[config.mk]
export PLATFORM = asap7
export DESIGN_NAME = controllo_ricerca_stack
export DESIGN_NICKNAME = d
export VERILOG_FILES = /design/src/rtl/controllo_ricerca_stack_pkg.sv /design/src/rtl/controllo_ricerca_stack_contatore_attesa.sv /design/src/rtl/controllo_ricerca_stack.sv
export SDC_FILE = /design/constraint.sdc
export NUM_CORES = 1
export LEC_CHECK = 0
export ABC_AREA = 1
export BUFFER_PORTS_ARGS = -buffer_cell BUFx2_ASAP7_75t_R
export CAP_MARGIN = 20
export CORE_MARGIN = 3
export CORE_UTILIZATION = 40
export CORNER = TC
export DETAILED_ROUTE_END_ITERATION = 12
export PLACE_DENSITY = 0.66
export SYNTH_ARGS = -nofsm -noshare
export SYNTH_HDL_FRONTEND = slang
export SYNTH_SLANG_ARGS = --single-unit
[constraint.sdc]
# times in ps, capacitances in fF
create_clock -name clock -period 270 [get_ports clock]
set_clock_uncertainty 15 [all_clocks]
set_input_delay 27 -clock clock [delete_from_list [all_inputs] [get_ports clock]]
set_output_delay 27 -clock clock [all_outputs]
set_load 10 [all_outputs]
[src/rtl/controllo_ricerca_stack_pkg.sv]
// Shared definitions for the stack associative-search sequencer.
package controllo_ricerca_stack_pkg;

  // Sequencer states, 3-bit encoding.
  typedef enum logic [2:0] {
    S_IDLE = 3'd0,
    S_READ = 3'd1,
    S_LOAD = 3'd2,
    S_WAIT = 3'd3,
    S_TEST = 3'd4,
    S_DONE = 3'd5
  } state_t;

  // Comparator result encoding: low means the operands are equal.
  localparam logic CMP_EQ = 1'b0;
  localparam logic CMP_NE = 1'b1;

  // Width of the settle counter; never narrower than one bit so that a
  // zero-wait configuration still elaborates.
  function automatic int cnt_width(input int wait_cycles);
    return (wait_cycles < 1) ? 1 : $clog2(wait_cycles + 1);
  endfunction

endpackage

[src/rtl/controllo_ricerca_stack_contatore_attesa.sv]
// Loadable down-counter that times the comparator settle window.
// The terminal flag marks the last wait cycle (count == 1).
module contatore_attesa #(
  parameter int W = 3
) (
  input  logic         clock,
  input  logic         reset_n,
  input  logic         load,
  input  logic [W-1:0] load_val,
  input  logic         dec,
  output logic         term
);

  logic [W-1:0] cnt_d, cnt_q;

  // Load takes priority; decrement stops at zero so the count never wraps.
  always_comb begin
    cnt_d = cnt_q;
    if (load) begin
      cnt_d = load_val;
    end else if (dec && (cnt_q != '0)) begin
      cnt_d = cnt_q - W'(1);
    end
  end

  // Counter register.
  always_ff @(posedge clock or negedge reset_n) begin
    if (!reset_n) begin
      cnt_q <= '0;
    end else begin
      cnt_q <= cnt_d;
    end
  end

  assign term = (cnt_q == W'(1));

endmodule

[src/rtl/controllo_ricerca_stack.sv]
// Associative stack search: scans entries sp-1 down to 0 through one shared
// equality comparator and reports the topmost matching index.
module controllo_ricerca_stack
  import controllo_ricerca_stack_pkg::*;
#(
  parameter int N        = 16,
  parameter int DEPTH    = 8,
  parameter int ADDR_W   = 3,
  parameter int CMP_WAIT = 4
) (
  input  logic              clock,
  input  logic              reset_n,
  input  logic              start,
  input  logic [N-1:0]      key,
  input  logic [ADDR_W:0]   sp,
  output logic [ADDR_W-1:0] rd_addr,
  input  logic [N-1:0]      rd_data,
  output logic [N-1:0]      cmp_x1,
  output logic [N-1:0]      cmp_x2,
  input  logic              cmp_out,
  output logic              busy,
  output logic              done,
  output logic              found,
  output logic [ADDR_W-1:0] found_idx
);

  localparam int CNT_W = cnt_width(CMP_WAIT);
  localparam logic [ADDR_W:0] DEPTH_L = (ADDR_W + 1)'(DEPTH);
  localparam logic [ADDR_W:0] ONE_L   = (ADDR_W + 1)'(1);
  localparam logic [CNT_W-1:0] WAIT_L = CNT_W'(CMP_WAIT);

  state_t            state_d, state_q;
  logic [ADDR_W-1:0] rd_addr_d, rd_addr_q;
  logic [N-1:0]      cmp_x1_d, cmp_x1_q;
  logic [N-1:0]      cmp_x2_d, cmp_x2_q;
  logic              found_d, found_q;
  logic [ADDR_W-1:0] found_idx_d, found_idx_q;

  logic              cnt_load;
  logic              cnt_dec;
  logic              cnt_term;
  logic [ADDR_W:0]   sp_sat;
  logic [ADDR_W:0]   sp_top;

  // Clamp the entry count to the physical depth and derive the top index.
  always_comb begin
    sp_sat = (sp > DEPTH_L) ? DEPTH_L : sp;
    sp_top = sp_sat - ONE_L;
  end

  // Settle timer: loaded in LOAD, counted down in WAIT.
  contatore_attesa #(
    .W (CNT_W)
  ) u_attesa (
    .clock    (clock),
    .reset_n  (reset_n),
    .load     (cnt_load),
    .load_val (WAIT_L),
    .dec      (cnt_dec),
    .term     (cnt_term)
  );

  // Next-state and datapath updates. rd_addr doubles as the scan index.
  always_comb begin
    state_d     = state_q;
    rd_addr_d   = rd_addr_q;
    cmp_x1_d    = cmp_x1_q;
    cmp_x2_d    = cmp_x2_q;
    found_d     = found_q;
    found_idx_d = found_idx_q;
    cnt_load    = 1'b0;
    cnt_dec     = 1'b0;

    unique case (state_q)
      S_IDLE: begin
        if (start) begin
          cmp_x1_d    = key;
          found_d     = 1'b0;
          found_idx_d = '0;
          if (sp_sat == '0) begin
            state_d = S_DONE;
          end else begin
            rd_addr_d = sp_top[ADDR_W-1:0];
            state_d   = S_READ;
          end
        end
      end

      // Storage read port is synchronous: give it one cycle on a stable address.
      S_READ: begin
        state_d = S_LOAD;
      end

      // Capture the stack word; operands then stay frozen until TEST.
      S_LOAD: begin
        cmp_x2_d = rd_data;
        cnt_load = 1'b1;
        state_d  = (CMP_WAIT == 0) ? S_TEST : S_WAIT;
      end

      S_WAIT: begin
        cnt_dec = 1'b1;
        if (cnt_term) begin
          state_d = S_TEST;
        end
      end

      S_TEST: begin
        case (cmp_out)
          CMP_EQ: begin
            found_d     = 1'b1;
            found_idx_d = rd_addr_q;
            state_d     = S_DONE;
          end
          CMP_NE: begin
            if (rd_addr_q == '0) begin
              found_d = 1'b0;
              state_d = S_DONE;
            end else begin
              rd_addr_d = rd_addr_q - ADDR_W'(1);
              state_d   = S_READ;
            end
          end
        endcase
      end

      S_DONE: begin
        state_d = S_IDLE;
      end

      default: begin
        state_d = S_IDLE;
      end
    endcase
  end

  // State and datapath registers; reset aborts any search in progress.
  always_ff @(posedge clock or negedge reset_n) begin
    if (!reset_n) begin
      state_q     <= S_IDLE;
      rd_addr_q   <= '0;
      cmp_x1_q    <= '0;
      cmp_x2_q    <= '0;
      found_q     <= 1'b0;
      found_idx_q <= '0;
    end else begin
      state_q     <= state_d;
      rd_addr_q   <= rd_addr_d;
      cmp_x1_q    <= cmp_x1_d;
      cmp_x2_q    <= cmp_x2_d;
      found_q     <= found_d;
      found_idx_q <= found_idx_d;
    end
  end

  assign rd_addr   = rd_addr_q;
  assign cmp_x1    = cmp_x1_q;
  assign cmp_x2    = cmp_x2_q;
  assign found     = found_q;
  assign found_idx = found_idx_q;
  assign busy      = (state_q != S_IDLE);
  assign done      = (state_q == S_DONE);

endmodule

# After elaboration in Yosys (flattened, before gate mapping)
# Cells that the tools add are included.
op_classes:
  reduce_logical: 13
  add_sub_neg: 3
  multipliers: 0
  n_eq_ne: 13
  bitwise: 1
  shifts: 0
  div: 0
  muxes: 23
  magnitude_cmp: 1
ops:
  columns: ["cell", "count"]
  rows:
  - ["3-bit two-way mux", 12]
  - ["3-bit case mux with 2 select lines", 3]
  - ["3-bit case mux with 5 select lines", 1]
  - ["2-bit inequality test (second input constant)", 6]
  - ["3-bit by 1-bit subtractor with 3-bit output (second input constant)", 3]
  - ["3-bit by 1-bit == test with 1-bit output (second input constant)", 2]
  - ["3-bit by 2-bit == test with 1-bit output (second input constant)", 2]
  - ["3-bit == test (second input constant)", 2]
  - ["3-bit zero test", 2]
  - ["3-bit AND reduction", 2]
  - ["3-bit nonzero test", 2]
  - ["5-bit AND reduction", 1]
  - ["4-bit > comparator (second input constant)", 1]
  - ["4-bit zero test", 1]
  - ["1-bit two-way mux", 4]
  - ["4-bit two-way mux", 1]
  - ["1-bit case mux with 2 select lines", 2]
  - ["2-bit AND reduction", 2]
  - ["2-bit nonzero test", 2]
  - ["3-bit inequality test (second input constant)", 1]
  - ["1-bit logical AND", 1]
  - ["1-bit NOT", 1]
totals:
  ff_bits: 45
  latchBits: 0
  rom_bits: 0
  out_inout_bits: 41
  word_cells: 61
  in_bits: 40
  ram_bits: 0
  n_memories: 0

# Logic depth before layout (Yosys ltp)
# Gate-level depths: netlist of run 1.
depth:
  word_depth: 6
  depth_mapped: 8
  ltp_nobuf: 7

# Hierarchy
# From an unflattened synthesis of run 1, not the netlist that was laid out.
hier_totals:
  hier_cells: 247
  hier_area_um2: 34.044
modules_own_cells:
  columns: ["module", "seq_area_each_um2", "cells_each", "area_each_um2", "instances"]
  rows:
  - ["controllo_ricerca_stack", 15.921, 220, 30.603, 1]
  - ["contatore_attesa", 1.137, 27, 3.441, 1]

# Worst setup path after synthesis of run 1
# Ideal clock, no wire load.
synth_path:
  path_type: "register -> register"
  start: "register state_q[1]"
  end: "register state_q[2]"
  path_slack_ps: -17.1
  t_arrival_ps: 245.3
  synth_period_minus_slack_ps: 287.1
  stages_incl_launch_ff: 7
  setup_time_ps: 26.7
  n_path_buf: 1
  required_time_ps: 228.3
  cell_sequence: "DFFASRHQNx1 -> NAND2x2 -> NOR2x2 -> BUFx6f -> INVx1 -> OAI21x1 -> AOI21x1"
synth_via:
  elab_chain_len: 3
  elab_cells_between_ends: 9
  cone_classes: "eq/ne (6); mux (1); reduce/logical (2)"
synth_lines:
  columns: ["element", "line", "source"]
  rows:
  - ["start, declared", "controllo_ricerca_stack.sv:32", "state_t state_d, state_q;"]
  - ["start signal, assigned", "controllo_ricerca_stack.sv:147", "state_q <= state_d;"]
  - ["3-bit by 2-bit == test with 1-bit output / 3-bit zero test (equally long branches)", "controllo_ricerca_stack.sv:74", "unique case (state_q)"]
  - ["2-bit inequality test (no source line)", null, null]
  - ["2-bit AND reduction (no source line)", null, null]
# Several ways; a longest one is shown, not always the timed one.
# A chain may end at the register's enable or synchronous reset.

# Worst setup path in the final report of run 1
layout_path:
  start: "register state_q[0]"
  end: "output done"
layout_via:
  elab_chain_len: 1
layout_lines:
  columns: ["element", "line", "source"]
  rows:
  - ["3-bit == test", "controllo_ricerca_stack.sv:162", "assign done = (state_q == S_DONE);"]
  - ["end, declared", "controllo_ricerca_stack.sv:22", "output logic done,"]
# No other way between the ends.

==> results_dict.tcl, run 1 <==
set metrics [dict create \
    gp_congestion 0.514 \
    critPathKind "reg -> out" \
    fin_crit_sh_pct 97.8 \
    synth_area_per_cell_sq_um 0.140 \
    fmax_mhz 3790 \
    via_per_inst 5.29 \
    power.leakage_nw 33.8 \
    detail_route.first_pass.iterations 4 \
    p_sw_share_pct 52.1 \
    drt_iter0_markers 84 \
    cts_root_buf "BUFx2" \
    tritoncts "built" \
    wl_um 859 \
    end_kind "output port" \
    cap_violations 0 \
    power_density_nw_per_um2 26700 \
    tns_ps 0 \
    die-width_um 15.1 \
    cts_max_level 2 \
    grt_pass1_vias 2683 \
    ys_warn_count 1 \
    placementRows 32 \
    port-buffer-count 80 \
    io_pins 81 \
    die_h_um 15.1 \
    track_usage_pct 4.64 \
    rr_worst_depth 7 \
    slew_headroom_pct 34.1 \
    grt_pass1_wl_um 1360 \
    endpoint "done" \
    core_sq_um 77.9 \
    rsz0062_at_grt "true" \
    antenna-diode-count 0 \
    crit_arrival_ps 222 \
    cts_buffer_depth 2 \
    synth_area_sq_um 32.9 \
    grt_max_degree 46 \
    r2r_slack_ps 12 \
    clk_pin_slew_ps 40 \
    layout-drive-gt1-share_pct 43.2 \
    period_minus_slack_ps 264 \
    seqPwrFrac_pct 28.6 \
    wire_per_inst_um 1.70 \
    syn_inst 234 \
    startpoint_type "flip-flop" \
    p_comb_share_pct 64.2 \
    hp-class "in -> async" \
    r2r-start "state_q[0]" \
    cts_inserted_buffers 5 \
    p_int_mw 0.628 \
    vias 2678 \
    die_area_sq_um 227 \
    timing.hold.ws_ps 0.191 \
    route.detailed.drc 0 \
    cts.sinks 45 \
    fin_cells 506 \
    rr_endpoint "u_attesa.cnt_q[1]" \
    dp_cells 421 \
    hpwl_um 639 \
    yosysSeqAreaShare_pct 51.9 \
    start_util_pct 42.2 \
    worstPathRequired_ps 228 \
    hold_viol 0 \
    slew_violations 0 \
    syn_to_final_growth_pct 49.4 \
    grt-ovfl-total 0 \
    worst-path-max-fanout 2 \
    status "finished clean" \
    worst_pin_slew_ps 211 \
    power_switching_mw 0.685 \
    ant_nets 0 \
    clock_latency_ps 55 \
    clkPwrFrac_pct 7.2 \
    irDropWorstVdd_mv 6.29 \
    layout.nets 482 \
    setup_viol 0 \
    synth-seq-cells 45 \
    startpoint "state_q[0]" \
    synth_cell_types 28 \
]
worst min-delay path by stage:
stage | from | end | slack [ps] | depth (start not counted)
5_1_grt | rd_data[4] | cmp_x2[4] | 0.5 | 4
6_report | reset_n | cmp_x2[4] | 0.2 | 2
3_5_place_dp | rd_data[5] | cmp_x2[5] | 37 | 2
4_1_cts | key[10] | cmp_x1[10] | 0.3 | 4
3_3_place_gp | rd_data[3] | cmp_x2[3] | 37 | 2
2_1_floorplan | reset_n | cmp_x1[0] | -9 | 0
cell families after synthesis:
logic type	after synthesis	synth area share, %
other cells	1	0.133
buf+inv	60	9.72
xor+xnor	1	0.488
simple gates	70	20.9
compound gates	57	16.9
flops	45	51.9
cells in the final DEF (no fill, tap or decap), types with 3 or more instances in the layout:
| master | instances |
|---|---|
| AND3x1 | 18 |
| NAND2x1 | 10 |
| BUFx6f | 4 |
| AO21x1 | 37 |
| AOI21x1 | 10 |
| TIEHIx1 | 45 |
| OR3x1 | 3 |
| NOR2x1 | 27 |
| NOR3x1 | 3 |
| OAI21x1 | 4 |
| BUFx2 | 154 |
| BUFx3 | 14 |
| DFFASRHQNx1 | 45 |
| AO21x2 | 3 |
| INVx1 | 46 |
metrics by stage:
| step | setup slack (ps) | util [%] | total power [mW] | area (sq um) |
|---|---|---|---|---|
| after floorplan | 4.94 | - | 1.03 | 34.8 |
| after global placement | 15.2 | 54.4 | 1.18 | 42.4 |
| after detailed placement | 10.9 | 54.4 | 1.19 | 42.4 |
| after CTS | 1.19 | 62.1 | 1.31 | 48.3 |
| after global routing | -3.66 | 63.0 | 1.37 | 49.1 |
| final | 5.88 | 63.0 | 1.31 | 49.1 |
metal layers:
metal	wire [um]	share of wire (%)	GRT usage, %
M7	0	0	0
M2	298	35	8.79
M5	70	8.1	2.50
M6	0	0	0
M3	396	46	8.88
M4	93	11	2.60
critical path, cell delays in order, from the launching register on:
cell         delay [ps]
DFFASRHQNx1          77
BUFx3                29
INVx2                 8
AND3x1               27
BUFx6f               23
power by group through the flow:
| stage | sequential, mW | combinational [mW] | clock [mW] |
|---|---|---|---|
| floorplan | 0.379 | 0.653 | 0 |
| global placement | 0.384 | 0.797 | 0 |
| detailed placement | 0.384 | 0.802 | 0 |
| CTS | 0.376 | 0.834 | 0.0976 |
| global route | 0.382 | 0.883 | 0.103 |
| finish | 0.375 | 0.843 | 0.0947 |
sequential cells by signal (all words and copies together), names as in the netlist:
register	count
cmp_x1	16
cmp_x2	16
found_idx	3
rd_addr	3
state_q	3
u_attesa.cnt_q	3
found	1
cell usage after synthesis:
master / n / area (sq um)
AND2x2: 1 / 0.0875
AND2x4: 1 / 0.146
AND3x1: 18 / 1.57
AO21x1: 37 / 3.24
AO21x2: 3 / 0.306
AO22x2: 1 / 0.146
AO32x1: 1 / 0.117
AOI21x1: 10 / 1.17
BUFx2: 3 / 0.219
BUFx3: 5 / 0.437
BUFx6f: 2 / 0.292
DFFASRHQNx1: 45 / 17.1
INVx1: 48 / 2.10
INVx2: 1 / 0.0583
INVx4: 1 / 0.0875
NAND2x1: 10 / 0.875
NAND2x2: 2 / 0.292
NAND3x1: 1 / 0.160
NAND3x2: 1 / 0.292
NOR2x1: 28 / 2.45
NOR2x2: 1 / 0.146
NOR3x1: 3 / 0.481
OA21x2: 1 / 0.102
OAI21x1: 4 / 0.467
OR3x1: 3 / 0.262
OR4x1: 1 / 0.102
TIEHIx1: 1 / 0.0437
XOR2x2: 1 / 0.160
area by class of cell:
class | count | area [sq um]
Clock buffer | 6 | 0.539
Tap cell | 64 | 1.87
Multi-Input combinational cell | 128 | 12.6
Timing Repair Buffer | 167 | 12.7
Inverter | 50 | 2.29
Tie cell | 45 | 1.97
Sequential cell | 45 | 17.1
Fill cell | 440 | 28.8
Clock inverter | 1 | 0.0875
timing repair:
item                                   4_1_cts  5_1_grt
setup endpoints to repair                    2        6
hold buffers                                67        4
endpoints found under the hold margin       80        4
setup buffers                                4        3
pin swaps                                    1        5
gates resized for setup                      4        7
Power figures use the tool's default switching activity.
==> run 2, diff against run 1 <==
- CORE_ASPECT_RATIO: default -> 0.5
==> run 2 against run 1 <==
The flow now finishes with violations (hold timing). Combinational power is 0.6% lower. Final cell count is 6.3% lower. Global-route usage hardly changed. Highest routed layer unchanged. Worst hold slack worse by 0.41 ps. Final area is 2.8% lower. First-iteration DRC count is 17% lower. Core utilization hardly changed. Sequential share of layout area is 1.0 points higher. Clock power is 12% higher. Die area is 2.9% higher.
==> results_dict.tcl, run 2 (synthesis gave the netlist of run 1 again) <==
set metrics [dict create \
    via_per_inst 5.69 \
    critPathKind "reg -> out" \
    tritoncts "built" \
    use_m2_pct 8.54 \
    die_area_sq_um 234 \
    m4_usage_pct 2.32 \
    worst-path-max-fanout 3 \
    clock_latency_ps 57 \
    dp_slack_ps 8.80 \
    track_usage_pct 4.59 \
    start_util_pct 43.4 \
    fill_cells 405 \
    wire_per_inst_um 1.87 \
    core_sq_um 75.7 \
    worstPathRequired_ps 228 \
    fmax_mhz 3780 \
    fin_crit_sh_pct 97.9 \
    power.leakage_nw 33.1 \
    die-width_um 18.8 \
    clk_pin_slew_ps 25 \
    grt_max_degree 46 \
    fin_cells 474 \
    vias 2695 \
    layout_common_cells "140 x BUFx2, 46 x INVx1, 45 x DFFASRHQNx1, 45 x TIEHIx1, 37 x AO21x1" \
    timing.hold.ws_ps -0.220 \
    hold_viol 1 \
    cts_max_level 2 \
    gp_congestion 0.499 \
    route.detailed.drc 0 \
    rsz0062_at_grt "true" \
    path_cells "BUFx3 -> INVx2 -> AND3x1 -> BUFx6f" \
    period_minus_slack_ps 264 \
    violations "hold timing" \
    m3_length_um 406 \
    grt-ovfl-total 0 \
    detail_route.first_pass.iterations 2 \
    hpwl_um 679 \
    slew_headroom_pct 36.0 \
    finalWorstSetupSlack_ps 5.63 \
    irDropWorstVdd_mv 9.87 \
    cts_inserted_buffers 5 \
    wl_m4_um 83 \
    worst_pin_slew_ps 205 \
    critical-path-top-delay-family "flip-flops" \
    antenna-diode-count 0 \
    end_kind "output port" \
    drt_iter0_markers 70 \
    io_pins 81 \
    cts.sinks 45 \
    placementRows 22 \
    crit_arrival_ps 222 \
    wl_um 888 \
    die_h_um 12.4 \
    power_density_nw_per_um2 27700 \
    cp_slowest_cell "DFFASRHQNx1" \
    cts_root_buf "BUFx4" \
    setup_viol 0 \
    top_usage_layer "M3" \
    layout-drive-gt1-share_pct 41.9 \
    cap_violations 0 \
    status "finished with violations" \
    port-buffer-count 80 \
    grtUsagem3_pct 9.13 \
    dp_cells 400 \
    layout.nets 469 \
    m2_length_um 311 \
    cts_buffer_depth 2 \
    final_util_pct 63.0 \
    hp-class "in -> async" \
    slew_violations 0 \
    final_common_cell "BUFx2" \
    worst_path_largest_cell_delay_ps 73 \
    grt_pass1_vias 2656 \
    syn_to_final_growth_pct 45.2 \
    startpoint_type "flip-flop" \
    grt_pass1_wl_um 1360 \
    ant_nets 0 \
    critPathBufInv 3 \
]
-- run 2: metrics by stage --
stage / TNS [ps] / total power [mW] / hold WS (ps) / cell area, sq um
floorplan: 0 / 1.03 / -9.16 / 34.8
global placement: 0 / 1.18 / 36.8 / 41.8
detailed placement: 0 / 1.19 / 37.1 / 41.8
CTS: 0 / 1.33 / 0.134 / 47.3
global route: -2.87 / 1.37 / 0.781 / 47.7
finish: 0 / 1.32 / -0.220 / 47.7
-- run 2: routing by layer --
metal	vias up	part of all wire, %
M3	154	46
M6	0	0
M1	1072	-
M4	54	9.3
M5	0	9.7
M2	1415	35
M7	-	0
-- run 2: worst paths after layout --
kind	endpoint	startpoint	cells past startpoint	slack [ps]
min in group clock	cmp_x1[3]	key[3]	4	3
worst min-delay path	rd_addr[1]	reset_n	2	-0.2
worst min register to register	u_attesa.cnt_q[0]	u_attesa.cnt_q[0]	1	52
worst max-delay path	done	state_q[0]	4	6
worst max register to register	rd_addr[2]	state_q[0]	7	9
max in group asynchronous	cmp_x2[9]	reset_n	2	192
-- run 2: cell type report --
cell class / count / area (sq um) / area share [%]
inverters: 50 / 2.29 / 4.80
clock inverters: 2 / 0.175 / 0.367
clock buffers: 6 / 0.583 / 1.22
flip-flops and latches: 45 / 17.1 / 35.7
repair buffers: 154 / 11.7 / 24.5
well taps: 44 / 1.28 / 2.69
tie cells: 45 / 1.97 / 4.12
multi-input cells: 128 / 12.7 / 26.6
-- run 2: power by group --
group	switching [mW]	internal (mW)	leakage, nW	total, mW
Combinational	0.567	0.272	24.6	0.838
Sequential	0.0587	0.319	7.58	0.378
Clock	0.0652	0.0412	0.870	0.106
Total	0.691	0.632	33.1	1.32
-- run 2: timing repair --
item / 4_1_cts / 5_1_grt
resized for setup: 6 / 4
endpoints found under the hold margin: 80 / 2
pin swaps: 2 / 2
endpoints found under the setup margin: 2 / 5
setup buffers: 4 / 1
hold buffers: 59 / 2
-- run 2: worst reg2reg max path: cells and delay by family, from the launching register on --
kind | cells | stage delay, ps
flip-flops | 1 | 73
AND/OR/NAND/NOR | 3 | 69
AO/OA/AOI/OAI | 2 | 41
buffers and inverters | 2 | 47
==> run 3, diff against run 2 <==
- ABC_AREA: 1 -> default
==> run 3 against run 2 <==
Sequential power is 5% higher. Core utilization is 0.62 points higher. Sequential share of layout area up 0.11 points. Combinational power is 2% higher. The flow still finishes with violations (hold timing). Worst hold slack lost 0.42 ps. Global-route usage decreased by 0.11 points. Clock-buffer cell count up 1. Synthesized cell count down 3.8%. Register-to-register slack worse by 5 ps.
==> results_dict.tcl, run 3 <==
set metrics [dict create \
    route.detailed.drc 0 \
    fill_cells 442 \
    grt-ovfl-total 0 \
    ant_nets 0 \
    worst_pin_slew_ps 205 \
    die_h_um 12.3 \
    synth-seq-cells 45 \
    violations "hold timing" \
    power.leakage_nw 32.5 \
    yosysTopAreaCell "DFFASRHQNx1" \
    rsz0062_at_grt "true" \
    hp-class "in -> async" \
    layout_common_cells "149 x BUFx2, 46 x INVx1, 45 x DFFASRHQNx1, 45 x TIEHIx1, 37 x AO21x1" \
    grt_pass1_wl_um 1300 \
    synth_cell_types 25 \
    rr_worst_depth 6 \
    io_pins 81 \
    synth_area_sq_um 31.8 \
    period_minus_slack_ps 265 \
    synth_top_flop_cell "DFFASRHQNx1" \
    synth_area_leaders "DFFASRHQNx1 54%, AO21x1 10%, NOR2x1 9.3%" \
    r2r_slack_ps 5 \
    end_kind "flip-flop" \
    ys_warn_count 1 \
    hpwl_um 657 \
    clk_pin_slew_ps 24 \
    vias 2724 \
    final_util_pct 63.7 \
    synth_area_per_cell_sq_um 0.141 \
    fin_total_pwr_mw 1.36 \
    worstPathRequired_ps 307 \
    status "finished with violations" \
    fmax_mhz 3770 \
    gp_congestion 0.522 \
    tritoncts "built" \
    cts.sinks 45 \
    grt_max_degree 46 \
    track_usage_pct 4.48 \
    cts_max_level 2 \
    timing.hold.ws_ps -0.641 \
    start_util_pct 42.6 \
    final_common_cell "BUFx2" \
    die_area_sq_um 229 \
    wire_per_inst_um 1.78 \
    detail_route.first_pass.iterations 2 \
    critPathKind "reg -> reg" \
    synth_common_cells "47 x INVx1, 45 x DFFASRHQNx1, 37 x AO21x1" \
    worst-path-max-fanout 6 \
    layout.nets 472 \
    yosysMostFrequentCell "INVx1" \
    rr_endpoint "rd_addr[0]" \
    antenna-diode-count 0 \
    hold_viol 1 \
    cts_inserted_buffers 5 \
    fin_crit_sh_pct 98.2 \
    startpoint_type "flip-flop" \
    r2r-start "state_q[0]" \
    slew_headroom_pct 36.1 \
    power_density_nw_per_um2 28600 \
    drt_iter0_markers 53 \
    clock_latency_ps 56 \
    synth.top_cell.area_share_pct 53.6 \
    port-buffer-count 80 \
    slew_violations 0 \
    crit_arrival_ps 302 \
    via_per_inst 5.72 \
    syn_to_final_growth_pct 49.5 \
    cap_violations 0 \
    grt_pass1_vias 2678 \
    yosysSeqAreaShare_pct 53.6 \
    tns_ps 0 \
    setup_viol 0 \
    async_flop_share_pct 100 \
    wl_um 846 \
    die-width_um 18.6 \
    placementRows 22 \
    cts_buffer_depth 2 \
    cts_root_buf "BUFx4" \
    irDropWorstVdd_mv 10.2 \
    core_sq_um 74.7 \
    layout-drive-gt1-share_pct 43.3 \
    syn_inst 225 \
]
## run 3: cell types whose count changed after synthesis, moves of 3 or more
cell     before  now
OA211x2       0    5
AOI21x1      10    3
OAI22x1       0    5
NAND2x1      10    5
BUFx2         3    7
AO21x2        3    0
NOR2x1       28   34
OR3x1         3    6
AND3x1       18    8
BUFx3         5    1
## run 3: final cells by class
type                    instances  area, sq um  share of cell area, %
clock buffers                   7        0.758                   1.59
inverters                      47         2.08                   4.38
multi-input cells             124         12.1                   25.3
flip-flops and latches         45         17.1                   35.9
well taps                      44         1.28                   2.70
tie cells                      45         1.97                   4.14
repair buffers                164         12.4                   26.0
## run 3: critical path, stage by stage (launching register included)
cell and delay [ps]:
DFFASRHQNx1 63, BUFx3 24, AND2x4 21, AND4x2 27, OR3x2 40, OR4x1 34, OA211x2 36
## run 3: worst max path at each step
| stage | slack, ps | from | endpoint |
|---|---|---|---|
| detailed placement | 7 | state_q[1] | rd_addr[0] |
| global route | -1 | state_q[0] | rd_addr[0] |
| global placement | 10 | state_q[1] | rd_addr[0] |
| floorplan | -31 | state_q[1] | rd_addr[0] |
| CTS | 0.8 | state_q[0] | rd_addr[0] |
| finish | 5 | state_q[0] | rd_addr[0] |
## run 3: layer usage
layer | routed length (um) | share of wire [%] | GRT usage, %
M2 | 264 | 31 | 7.71
M3 | 383 | 45 | 8.76
M4 | 82 | 9.7 | 1.89
M5 | 116 | 14 | 3.76
M6 | 0 | 0 | 0
M7 | 0 | 0 | 0
## run 3: stage by stage
step           area (sq um)  hold slack [ps]  worst slack, ps  cells
2_1_floorplan          33.7            -9.16            -30.5    269
3_3_place_gp           41.3             36.8             9.91    396
3_5_place_dp           41.3             36.9             6.67    396
4_1_cts                47.4             4.72            0.826    475
5_1_grt                47.6             3.42            -1.40    476
6_report               47.6           -0.641             4.76    476
## run 3: cells by family (layout without fill, tap and decap cells)
kind of cell | count (synthesis) | in the layout | share of synthesized area [%]
AO/OA/AOI/OAI | 57 | 57 | 18.1
buffers and inverters | 55 | 218 | 8.34
flip-flops | 45 | 45 | 53.6
other | 1 | 45 | 0.137
AND/OR/NAND/NOR | 67 | 67 | 19.8
## run 3: report_power, final
group	switching [mW]	internal, mW	leakage [nW]
registers	0.0689	0.328	7.71
logic	0.560	0.294	23.8
clock network	0.0589	0.0497	0.904
total	0.688	0.672	32.5
## run 3: repair_timing
action,4_1_cts,5_1_grt
gates resized for setup,3,2
hold endpoints to repair,83,0
hold buffers,69,0
setup buffers,3,1
endpoints found under the setup margin,1,2
pin swaps,0,3
